`config.mk`:
```
export PLATFORM = asap7
export DESIGN_NAME = bus_arbiter
export DESIGN_NICKNAME = d
export VERILOG_FILES = /design/src/rtl/bus_arbiter_pkg.sv /design/src/rtl/bus_arbiter_rr_picker.sv /design/src/rtl/bus_arbiter.sv
export SDC_FILE = /design/constraint.sdc
export NUM_CORES = 1
export LEC_CHECK = 0
export ABC_AREA = 0
export BUFFER_PORTS_ARGS = -buffer_cell BUFx2_ASAP7_75t_R
export CAP_MARGIN = 20
export CORE_ASPECT_RATIO = 0.7
export CORE_MARGIN = 1.5
export CORE_UTILIZATION = 44
export CORNER = BC
export CTS_CLUSTER_DIAMETER = 20
export DETAILED_ROUTE_END_ITERATION = 6
export GPL_TIMING_DRIVEN = 0
export PLACE_DENSITY = 0.95
export SKIP_LAST_GASP = 1
export SYNTH_ARGS = -nofsm -noshare
export SYNTH_HDL_FRONTEND = slang
export SYNTH_SLANG_ARGS = --single-unit
```
`constraint.sdc`:
```
# times in ps, capacitances in fF
create_clock -name clk_i -period 250 [get_ports clk_i]
set_input_delay 25 -clock clk_i [delete_from_list [all_inputs] [get_ports clk_i]]
set_output_delay 25 -clock clk_i [all_outputs]
set_load 10 [all_outputs]
```
`src/rtl/bus_arbiter_pkg.sv`:
```
// Shared definitions for the bus arbiter: FSM encoding, default sizing and
// the index-width helper used by the top and the round-robin picker.
package bus_arbiter_pkg;

  typedef enum logic [1:0] {
    ST_IDLE = 2'b00,
    ST_OWN  = 2'b01,
    ST_TURN = 2'b10
  } state_t;

  localparam int unsigned DEF_NREQ     = 3;
  localparam int unsigned DEF_MAX_HOLD = 16;
  localparam int unsigned CE_W         = 8;

  // Width of a master index; never zero so single-master builds stay legal.
  function automatic int unsigned idx_w(input int unsigned n);
    return (n > 1) ? $clog2(n) : 1;
  endfunction

endpackage

```
`src/rtl/bus_arbiter_rr_picker.sv`:
```
// Combinational round-robin select: the first requester after last_owner_i
// (modulo NREQ) wins.
module rr_picker
  import bus_arbiter_pkg::*;
#(
  parameter int unsigned NREQ = DEF_NREQ,
  parameter int unsigned IW   = idx_w(NREQ)
) (
  input  logic [NREQ-1:0] req_i,
  input  logic [IW-1:0]   last_owner_i,
  output logic            valid_o,
  output logic [IW-1:0]   winner_o
);

  int unsigned w_best;
  int unsigned w_dist;

  // Distance 0 is the master just after last_owner, NREQ-1 is last_owner itself.
  always_comb begin
    valid_o  = 1'b0;
    winner_o = '0;
    w_best   = NREQ;
    w_dist   = 0;
    for (int unsigned j = 0; j < NREQ; j++) begin
      w_dist = (j + NREQ - 1 - 32'(last_owner_i)) % NREQ;
      if (req_i[j] && (w_dist < w_best)) begin
        w_best   = w_dist;
        valid_o  = 1'b1;
        winner_o = IW'(j);
      end
    end
  end

endmodule

```
`src/rtl/bus_arbiter.sv`:
```
// Round-robin bus arbiter with a dead TURN cycle between owners and an
// optional hold limit that forces handover when other masters are waiting.
module bus_arbiter
  import bus_arbiter_pkg::*;
#(
  parameter int unsigned NREQ     = DEF_NREQ,
  parameter int unsigned MAX_HOLD = DEF_MAX_HOLD
) (
  input  logic                   clk_i,
  input  logic                   rst_ni,
  input  logic [NREQ-1:0]        req_i,
  output logic [NREQ-1:0]        gnt_o,
  input  logic [32*NREQ-1:0]     m_addr_i,
  input  logic [32*NREQ-1:0]     m_wdata_i,
  input  logic [NREQ-1:0]        m_we_i,
  input  logic [2*NREQ-1:0]      m_hb_i,
  input  logic [CE_W*NREQ-1:0]   m_ce_i,
  output logic [31:0]            bus_addr_o,
  output logic [31:0]            bus_data_o,
  output logic                   bus_we_o,
  output logic [1:0]             bus_hb_o,
  output logic [CE_W-1:0]        bus_ce_o,
  output logic [idx_w(NREQ)-1:0] owner_o,
  output logic                   busy_o
);

  localparam int unsigned IW = idx_w(NREQ);
  localparam int unsigned CW = (MAX_HOLD > 1) ? $clog2(MAX_HOLD) : 1;
  localparam logic [CW-1:0] HOLD_LAST = CW'((MAX_HOLD == 0) ? 0 : MAX_HOLD - 1);

  state_t            r_state;
  logic [IW-1:0]     r_owner;
  logic [IW-1:0]     r_last;
  logic [CW-1:0]     r_cnt;
  logic [NREQ-1:0]   r_gnt;

  logic              w_valid;
  logic [IW-1:0]     w_winner;
  logic [NREQ-1:0]   w_owner_mask;
  logic              w_owner_req;
  logic              w_others;
  logic              w_hold_hit;

  rr_picker #(
    .NREQ (NREQ),
    .IW   (IW)
  ) u_picker (
    .req_i        (req_i),
    .last_owner_i (r_last),
    .valid_o      (w_valid),
    .winner_o     (w_winner)
  );

  assign w_owner_mask = NREQ'(1) << r_owner;
  assign w_owner_req  = |(req_i & w_owner_mask);
  assign w_others     = |(req_i & ~w_owner_mask);
  assign w_hold_hit   = (MAX_HOLD != 0) && (r_cnt == HOLD_LAST) && w_others;

  always_ff @(posedge clk_i or negedge rst_ni) begin
    if (!rst_ni) begin
      r_state <= ST_IDLE;
      r_owner <= '0;
      r_last  <= IW'(NREQ - 1);
      r_cnt   <= '0;
      r_gnt   <= '0;
    end else begin
      case (r_state)
        ST_IDLE, ST_TURN: begin
          if (w_valid) begin
            r_state <= ST_OWN;
            r_owner <= w_winner;
            r_gnt   <= NREQ'(1) << w_winner;
            r_cnt   <= '0;
          end else begin
            r_state <= ST_IDLE;
          end
        end
        ST_OWN: begin
          if (!w_owner_req || w_hold_hit) begin
            r_state <= ST_TURN;
            r_gnt   <= '0;
            r_last  <= r_owner;
          end else if (r_cnt != HOLD_LAST) begin
            // Saturate so a competitor arriving late is served at once.
            r_cnt <= r_cnt + 1'b1;
          end
        end
        default: begin
          r_state <= ST_IDLE;
          r_gnt   <= '0;
        end
      endcase
    end
  end

  always_comb begin
    bus_addr_o = '0;
    bus_data_o = '0;
    bus_we_o   = 1'b0;
    bus_hb_o   = '0;
    bus_ce_o   = '0;
    for (int unsigned k = 0; k < NREQ; k++) begin
      if ((r_state == ST_OWN) && (r_owner == IW'(k))) begin
        bus_addr_o = m_addr_i[32*k +: 32];
        bus_data_o = m_wdata_i[32*k +: 32];
        bus_we_o   = m_we_i[k];
        bus_hb_o   = m_hb_i[2*k +: 2];
        bus_ce_o   = m_ce_i[CE_W*k +: CE_W];
      end
    end
  end

  assign gnt_o   = r_gnt;
  assign owner_o = r_owner;
  assign busy_o  = |r_gnt;

endmodule
```
==> results of run 1 <==
kinds of logic (layout without fill, tap and decap cells):
logic type	after synthesis	after routing	synth area share, %
compound gates	176	176	42.8
other cells	1	13	0.0968
buf+inv	56	371	8.78
flops	13	13	10.9
simple gates	191	191	37.4
layout make-up:
type / instances / area, sq um
buffer: 41 / 3.57
clock buffer: 4 / 0.379
fill: 482 / 25.8
inverter: 13 / 0.671
multi-input combinational: 367 / 36.3
sequential: 13 / 4.93
tap: 60 / 1.75
tie: 13 / 0.569
timing repair buffer: 313 / 24.0
placed cells by master (no fill, tap or decap), types with 2 or more instances in the layout:
cell,n
BUFx2,287
AND2x2,159
AO21x1,84
AO22x1,76
BUFx3,43
BUFx4f,22
DFFASRHQNx1,13
TIEHIx1,13
INVx1,10
AND3x1,7
NOR2x1,5
NAND2x1,5
OR3x1,4
OA21x2,4
BUFx6f,3
AND2x4,3
AND4x1,3
OR4x1,3
AO32x1,3
BUFx4,3
INVx2,2
OR2x2,2
AO221x1,2
OA211x2,2
power by group:
group | switching (uW) | internal (uW)
registers | 28.7 | 111
clock network | 24.7 | 33.7
logic | 1520 | 1090
cell usage after synthesis:
master / instances
NAND2x1: 5
AO22x2: 1
BUFx3: 1
INVx1: 10
AND2x4: 2
OR2x2: 2
AO221x1: 2
AND4x1: 3
AND3x1: 7
INVx2: 2
AOI22x1: 1
AO32x1: 3
BUFx6f: 2
BUFx2: 40
OR3x1: 4
OR4x1: 3
TIEHIx1: 1
INVx6: 1
AO221x2: 1
AO21x2: 1
OA21x2: 4
NOR2x1: 5
DFFASRHQNx1: 13
AO22x1: 76
OA211x2: 2
AOI211x1: 1
AND2x2: 160
AO21x1: 84
critical path: cells and delay by family, from the launching register on:
kind,cells,cell delay (ps)
buffers and inverters,4,75
AND/OR/NAND/NOR,2,31
AO/OA/AOI/OAI,2,37
flip-flops,1,42
state kept, by name, summed over array words and instances (netlist names):
name / cells
gnt_o: 3
owner_o: 2
r_cnt: 4
r_last: 2
r_state: 2
routing by layer:
| metal | global-route usage (%) | vias up | share of wire, % |
|---|---|---|---|
| M6 | 0 | 0 | 0 |
| M4 | 7.58 | 218 | 18 |
| M1 | - | 2187 | - |
| M5 | 8.77 | 2 | 13 |
| M3 | 23.9 | 610 | 40 |
| M2 | 24.9 | 2688 | 29 |
| M7 | 0 | - | 0 |
stage by stage:
step                utilization [%]  TNS [ps]
CTS                            72.8     -10.7
finish                         73.7     -1.08
floorplan                         -         0
detailed placement             71.5         0
global route                   73.7     -83.1
global placement               71.5         0
worst max path at each step:
stage,start,end,slack [ps],cells past startpoint
floorplan,owner_o[1]$_DFFE_PN0P_,bus_addr_o[0],52,7
global placement,r_state[0]$_DFFE_PN0P_,bus_addr_o[18],27,7
detailed placement,owner_o[0]$_DFFE_PN0P_,bus_addr_o[18],25,8
CTS,owner_o[0]$_DFFE_PN0P_,bus_addr_o[12],-2,8
global route,owner_o[0]$_DFFE_PN0P_,bus_addr_o[4],-5,8
finish,owner_o[0]$_DFFE_PN0P_,bus_data_o[21],-0.5,8
timing repair:
item,4_1_cts,5_1_grt
setup buffers,0,2
setup endpoints to repair,50,70
hold buffers,1,0
pin swaps,0,0
resized for setup,63,25
endpoints found under the hold margin,13,0
==> run summary, run 1 <==
CP max FO: 10
Crit path DAT: 226 ps
Pins Over Slew Limit: 0
Share of cells above drive strength 1: 69.9%
Worst path max stage delay: 42 ps
Routed wl M4: 356 um
Top cell type by total area after synthesis: AND2x2
CTS tree: done
CTS Buffer Depth: 2
Pleak: 0.0459 uW
# diodes: 0
Fin worst setup slack: -0.518 ps
DP Wirelength: 1.74 mm
Setup violations, final: 3
Syn-to-layout area delta: 59.8%
Wire length per cell: 2.42 um
Placed cell count: 819
Slew @ Worst Pin: 45.3 ps
# nets final: 995
Cells after Synth: 437
Peak Freq: 3990 MHz
H-Tree Depth: 1
Gr usage total: 13.2%
Critical path's slowest cell: DFFASRHQNx1
Worst path required time: 225 ps
Post-route cell area: 72.2 sq um
Row count: 30
Drt total wl: 1.99 mm
Hold slack: 2.22 ps
Io pins: 311
Post-DRT Antenna Nets: 0
Type of the worst min-delay path: in -> async
Critical path cell sequence: BUFx6f, BUFx4f, BUFx4f, AND2x2, AO21x1, AO22x1, AND2x2, BUFx3
CTS Buf Count: 3
Top-area cell type share of the netlist area: 31.0%
Die Y-Extent: 11.5 um
Ys Warns: 1
Failing checks: setup timing
CTS root buf: BUFx4
Core box area: 98.0 sq um
Pin count of the biggest net entering global routing: 17
Setup CP Type: reg -> out
Worst-path clk slew: 12 ps
Mapped Area: 45.2 sq um
Iter 0 DRT Violations: 96
DRC viols: 0
Initial core utilization: 46.1%
Placed instance area: 70.1 sq um
Die area: 173 sq um
Pre-Repair DR Iteration Count: 4
Status: complete, but fails checks
GPL Wtd Cong: 0.704
Yosys reg bits: 13
VDD IR-drop max: 8.57 mV
Synth area leaders: AND2x2, AO22x1, AO21x1, DFFASRHQNx1, BUFx2
Final count of hold timing violations: 0
Skew-Pair Late Insertion Delay: 36 ps
First-pass GRT wire length: 2.94 mm
Total gr overflow: 0
IO buf count: 310
Register area share after synthesis: 10.9%
Syn Area/Cell: 0.103 sq um
Reg2reg start: owner_o[0]$_DFFE_PN0P_
Skew final: 1.18 ps
Worst slew margin: 85.8%
Clock Sinks: 13
Minimum clock period: 251 ps
Die extent in x: 15.1 um
Setup crit start kind: flop
M3 wire length: 806 um
Max-cap check violation count: 0
Power per Cell Area: 39000 nW/um^2
Netlist cell types: 28
Fin crit share: 100%
Crit. End Element: output port
Place WS: 25.3 ps
Vias in the first global route: 5441
Via density per instance: 6.92
Setup slack, reg-to-reg: 57 ps
Vias: 5705
Total Power: 2810 uW
Finished Layout Cells: 824
Worst R2R Path Depth: 7
Routed M2 length: 575 um
R2R Path End: r_last[0]$_DFFE_PN0P_
RSZ-0062 raised after global routing: yes
Note: power is estimated with default switching activity, not from simulation.
==> run 2, diff against run 1 <==
--- a/config.mk
+++ b/config.mk
@@ -9,7 +9,6 @@
 export BUFFER_PORTS_ARGS = -buffer_cell BUFx2_ASAP7_75t_R
 export CAP_MARGIN = 20
 export CORE_ASPECT_RATIO = 0.7
-export CORE_MARGIN = 1.5
 export CORE_UTILIZATION = 44
 export CORNER = BC
 export CTS_CLUSTER_DIAMETER = 20
==> constraint.sdc (replaced) <==
# times in ps, capacitances in fF
create_clock -name clk_i -period 250 [get_ports clk_i]
set_input_delay 12.5 -clock clk_i [delete_from_list [all_inputs] [get_ports clk_i]]
set_output_delay 12.5 -clock clk_i [all_outputs]
set_load 10 [all_outputs]
==> run summary, run 2 (same netlist as run 1, synthesis figures left out) <==
Io pins: 311 (unchanged)
CTS Buf Count: 3 (unchanged)
Slew @ Worst Pin: 48.2 ps (+2.95 ps)
Core box area: 101 sq um (+2.9%)
Sw frac: 57.4% (+1.4 points)
Status: finished clean
Pins Over Slew Limit: 0 (unchanged)
IO buf count: 310 (unchanged)
Place WS: 37.2 ps (+11.9 ps)
Fin crit share: 99.2% (-1.1 points)
Final count of hold timing violations: 0 (unchanged)
Syn-to-layout area delta: 56.4%
Highest Signal Layer: M5
Wire length per cell: 2.20 um (-8.9%)
Post-DRT Antenna Nets: 0 (unchanged)
Worst slew margin: 84.9% (-0.92 points)
Setup violations, final: 0 (-3)
First-pass GRT wire length: 2.71 mm (-7.9%)
Pin count of the biggest net entering global routing: 17 (unchanged)
Max reg flops: 4 (unchanged)
Finished Layout Cells: 825 (+0.12%)
# nets final: 994 (-0.10%)
Power per Cell Area: 38200 nW/um^2 (-2.0%)
Skew final: 1.35 ps (+0.169 ps)
DRC viols: 0 (unchanged)
CTS Buffer Depth: 2 (unchanged)
Net Switching: 1550 uW (-1.7%)
Minimum clock period: 248 ps (-2.63 ps)
Initial core utilization: 44.8% (-1.3 points)
FILL cells: 596 (+24%)
# diodes: 0 (unchanged)
Iter 0 DRT Violations: 146 (+52%)
Fin worst setup slack: 2.12 ps (+2.63 ps)
Gate power share: 92.7% (-0.2 points)
Clock share of power: 2.2% (about the same)
Placed cell count: 821 (+0.24%)
Die Y-Extent: 10.5 um (-8.7%)
Cell internal pwr: 1150 uW (-7.2%)
Peak Freq: 4030 MHz (+1.1%)
Worst path required time: 238 ps (+12 ps)
Vias: 5705 (unchanged)
H-Tree Depth: 1 (unchanged)
Routed M2 length: 557 um (-3.1%)
Skew-Pair Late Insertion Delay: 36 ps (about the same)
Routed wl M4: 290 um (-19%)
DP Wirelength: 1.58 mm (-9.2%)
RSZ-0062 raised after global routing: yes
Share of cells above drive strength 1: 69.9% (about the same)
Final Util: 70.1% (-3.6 points)
Vias in the first global route: 5647 (+3.8%)
Type of the worst min-delay path: in -> async
Most common cell after layout, fill and taps aside: BUFx2
Crit path DAT: 235 ps (+10 ps)
Pre-Repair DR Iteration Count: 3 (-1)
CTS tree: done
Die area: 148 sq um (-15%)
Pleak: 0.0437 uW (-4.8%)
GPL Wtd Cong: 0.686 (-2.4%)
Top reg by flops: r_cnt
CTS root buf: BUFx4
Clock Sinks: 13 (unchanged)
Max-cap check violation count: 0 (unchanged)
Setup repair bufs after CTS: 0 (unchanged)
Row count: 31 (+3.3%)
Drt total wl: 1.82 mm (-8.8%)
VDD IR-drop max: 6.82 mV (-20%)
Total gr overflow: 0 (unchanged)
M3 wire length: 772 um (-4.2%)
Gr usage total: 14.1% (+0.92 points)
Worst-path clk slew: 13 ps (about the same)
CP max FO: 10 (unchanged)
Crit. End Element: output port
Setup CP Type: reg -> out
Reg power frac: 5.1% (about the same)
Most frequent cells in the layout: BUFx2, AND2x2, AO21x1, AO22x1
Via density per instance: 6.92 (-0.12%)
Die extent in x: 14.1 um (-6.6%)
Setup crit start kind: flop
==> run 2: changes by cell type in the layout (fill, tap and decap cells not counted) <==
cell and delta:
BUFx4f -22, BUFx2 +53, AND2x2 +1, AND2x4 -1, BUFx6f -1, BUFx3 -31
==> run 2: what timing repair did <==
action	in CTS	in global routing
pin swaps	0	0
hold endpoints to repair	13	0
endpoints found under the setup margin	37	50
resized for setup	3	8
gates cloned	0	0
hold buffers	2	0
==> run 2: worst max-delay path: stages, from the launching register on <==
cell and delay (ps):
DFFASRHQNx1 42, BUFx6f 19, INVx6 7, AND2x4 17, BUFx2 23, BUFx2 25
AO22x1 22, AND2x2 15, BUFx2 25
==> run 2: layer usage <==
layer	GRT usage, %	vias up
M2	29.9	2726
M4	4.51	221
M1	-	2184
M5	7.87	0
M3	26.9	574
M6	0	0
M7	0	-
==> run 2: area by class of cell <==
| cell class | instances | area [sq um] | area share [%] |
|---|---|---|---|
| multi-input combinational | 367 | 36.2 | 51.3 |
| tap | 62 | 1.81 | 2.56 |
| timing repair buffer | 312 | 22.8 | 32.3 |
| inverter | 13 | 0.671 | 0.949 |
| tie | 13 | 0.569 | 0.805 |
| buffer | 41 | 3.27 | 4.62 |
| sequential | 13 | 4.93 | 6.97 |
| clock buffer | 4 | 0.379 | 0.537 |
==> run 2: path summary, 6_finish.rpt <==
path,endpoint,from,cells past startpoint,slack (ps)
max,bus_addr_o[13],owner_o[1]$_DFFE_PN0P_,8,2
min,r_state[1]$_DFFE_PN0P_,rst_ni,3,1
max reg2reg,r_last[0]$_DFFE_PN0P_,owner_o[0]$_DFFE_PN0P_,6,57
min reg2reg,r_cnt[3]$_DFFE_PN0P_,r_cnt[3]$_DFFE_PN0P_,2,51
max in group asynchronous,r_last[1]$_DFFE_PN1P_,rst_ni,3,225
min in group clk_i,owner_o[1]$_DFFE_PN0P_,req_i[2],3,8
==> run 2: per-stage QoR <==
step / hold slack [ps] / instance area, sq um / TNS (ps) / total power [uW]
after floorplan: -13.3 / 45.7 / 0 / 2160
after global placement: 16.7 / 70.1 / 0 / 2600
after detailed placement: 16.5 / 70.1 / 0 / 2630
after CTS: 1.43 / 70.6 / -0.485 / 2690
after global routing: 2.02 / 70.7 / -84.2 / 2770
final: 1.17 / 70.7 / 0 / 2700
==> run 2: power by group through the flow <==
stage	clock [uW]	combinational, uW	sequential [uW]
final	59.5	2500	138
after global routing	61.9	2570	140
after CTS	60.0	2490	138
after detailed placement	0	2490	140
after global placement	0	2460	138
after floorplan	0	2020	136
==> run 3, diff against run 2 <==
--- a/config.mk
+++ b/config.mk
@@ -9,12 +9,13 @@
 export BUFFER_PORTS_ARGS = -buffer_cell BUFx2_ASAP7_75t_R
 export CAP_MARGIN = 20
 export CORE_ASPECT_RATIO = 0.7
-export CORE_UTILIZATION = 44
+export CORE_UTILIZATION = 37
 export CORNER = BC
 export CTS_CLUSTER_DIAMETER = 20
 export DETAILED_ROUTE_END_ITERATION = 6
 export GPL_TIMING_DRIVEN = 0
-export PLACE_DENSITY = 0.95
+export MAX_ROUTING_LAYER = M5
+export PLACE_DENSITY = 0.9
 export SKIP_LAST_GASP = 1
 export SYNTH_ARGS = -nofsm -noshare
 export SYNTH_HDL_FRONTEND = slang
==> constraint.sdc (replaced) <==
# times in ps, capacitances in fF
create_clock -name clk_i -period 220 [get_ports clk_i]
set_input_delay 11 -clock clk_i [delete_from_list [all_inputs] [get_ports clk_i]]
set_output_delay 11 -clock clk_i [all_outputs]
set_load 10 [all_outputs]
==> run summary, run 3 (same netlist as run 1, synthesis figures left out) <==
Minimum clock period: 225 ps
Peak Freq: 4440 MHz
Top reg by flops: r_cnt
Pins Over Slew Limit: 0 (unchanged)
Register area: 4.93 sq um (unchanged)
Die extent in x: 15.2 um (+7.8%)
Critical path's slowest cell: DFFASRHQNx1
Post-DRT Antenna Nets: 0 (unchanged)
Fin crit share: 102%
VDD IR-drop max: 8.81 mV (+29%)
RSZ-0062 raised after global routing: yes
CP max FO: 10 (unchanged)
Power per Cell Area: 45700 nW/um^2 (+20%)
DP Wirelength: 1.49 mm (-5.5%)
FILL cells: 628 (+5.4%)
Core box area: 117 sq um (+16%)
Final Util: 65.9% (-4.2 points)
Initial core utilization: 38.5% (-6.3 points)
Crit. End Element: output port
Crit path top cell by count: BUFx6f
Vias: 5607 (-1.7%)
CTS tree: done
Iter 0 DRT Violations: 134 (-8.2%)
Syn-to-layout area delta: 71.1%
Worst path max stage delay: 42 ps (about the same)
DRC viols: 0 (unchanged)
Setup violations, final: 64 (+64)
Die area: 171 sq um (+16%)
Final count of hold timing violations: 0 (unchanged)
Skew final: 1.36 ps (+0.00921 ps)
# diodes: 0 (unchanged)
Total gr overflow: 0 (unchanged)
Setup CP Type: reg -> out
First-pass GRT wire length: 2.77 mm (+2.1%)
Hold slack: 6.61 ps (+5.43 ps)
Critical path cell sequence: BUFx6f, BUFx12f, BUFx6f, AND2x2, AO21x1, AO22x1, AND2x2, BUFx6f
Most common cell after layout, fill and taps aside: BUFx2
Worst path required time: 209 ps (-28 ps)
Max-cap check violation count: 0 (unchanged)
Row count: 33 (+6.5%)
# nets final: 1005 (+1.1%)
Setup crit start kind: flop
Worst slew margin: 85.5% (+0.59 points)
Slew @ Worst Pin: 46.4 ps (-1.88 ps)
Share of cells above drive strength 1: 70.3% (+0.43 points)
Die Y-Extent: 11.2 um (+7.3%)
Hold path startpoint: req_i[2]
Pre-Repair DR Iteration Count: 4 (+1)
Failing checks: setup timing
Skew-Pair Late Insertion Delay: 37 ps (about the same)
CTS Buffer Depth: 2 (unchanged)
CTS Buf Count: 3 (unchanged)
IO buf count: 310 (unchanged)
Reg2reg start: owner_o[0]$_DFFE_PN0P_
Max reg flops: 4 (unchanged)
Clock Sinks: 13 (unchanged)
Wire length per cell: 2.22 um (+0.81%)
H-Tree Depth: 1 (unchanged)
Drt total wl: 1.87 mm (+2.6%)
Worst-path clk slew: 13 ps (about the same)
Pleak: 0.0524 uW (+20%)
CTS root buf: BUFx4
Vias in the first global route: 5566 (-1.4%)
Pin count of the biggest net entering global routing: 14 (-3)
CP Launch Point: owner_o[0]$_DFFE_PN0P_
Via density per instance: 6.68 (-3.5%)
Fin worst setup slack: -5.45 ps (-7.56 ps)
GPL Wtd Cong: 0.644 (-6.1%)
Total Power: 3530 uW (+31%)
Type of the worst min-delay path: in -> reg
Io pins: 311 (unchanged)
Multi-input logic area: 36.3 sq um (+0.16%)
Most frequent cells in the layout: BUFx2, AND2x2, AO21x1, AO22x1, BUFx6f
Crit path DAT: 214 ps (-21 ps)
Status: complete, but fails checks
Gr usage total: 16.3% (+2.2 points)
-- run 3: cell count changes in the layout (fill, tap and decap cells not counted), sizes merged --
cell,delta
BUF,+11
-- run 3: metrics by stage --
stage               worst slack, ps  area, sq um  cells  TNS [ps]
finish                        -5.45         77.3    840      -136
global route                  -9.69         77.3    840      -490
CTS                           -3.82         76.5    838     -71.8
detailed placement             4.44         70.2    825         0
global placement               6.75         70.2    825         0
floorplan                      35.7         45.7    449         0
-- run 3: power breakdown --
| group | total, uW | switching (uW) | internal, uW |
|---|---|---|---|
| registers | 158 | 32.1 | 126 |
| clock network | 69.2 | 30.8 | 38.4 |
| logic | 3300 | 1780 | 1520 |
| total | 3530 | 1850 | 1680 |
-- run 3: final timing paths --
check                      slack [ps]                     end  cells after the start
max in group asynchronous         185   r_last[1]$_DFFE_PN1P_                      4
hold reg to reg                    51    r_cnt[3]$_DFFE_PN0P_                      2
hold / removal                      7  owner_o[1]$_DFFE_PN0P_                      3
setup / recovery                   -5          bus_data_o[18]                      8
min in group asynchronous          11  r_state[1]$_DFFE_PN0P_                      4
setup reg to reg                   21   r_last[0]$_DFFE_PN0P_                      7
-- run 3: cell type report --
type / instances / share of cell area (%)
Sequential cell: 13 / 6.37
Tap cell: 66 / 2.49
Multi-Input combinational cell: 367 / 47.0
Clock buffer: 4 / 0.490
Timing Repair Buffer: 321 / 35.7
Inverter: 13 / 0.924
Buffer: 43 / 6.37
Tie cell: 13 / 0.735
-- run 3: critical path, delay by kind of cell (launching register included) --
kind,cells,cell delay (ps)
compound gates,2,35
simple gates,2,31
buf+inv,4,66
flops,1,42
-- run 3: metal layers --
layer	share of wire [%]	routed length, um	global-route usage (%)	vias up
M7	0	0	-	-
M6	0	0	-	0
M5	11	207	6.87	0
M4	14	265	4.23	199
M3	42	790	24.4	519
M2	32	601	26.0	2683
M1	-	-	-	2206
-- run 3: timing repair --
action | CTS | global route
setup buffers | 4 | 1
gates resized for setup | 215 | 22
hold buffers | 3 | 0
hold endpoints to repair | 13 | 0
cloned | 2 | 1
setup endpoints to repair | 75 | 75
pin swaps | 0 | 1
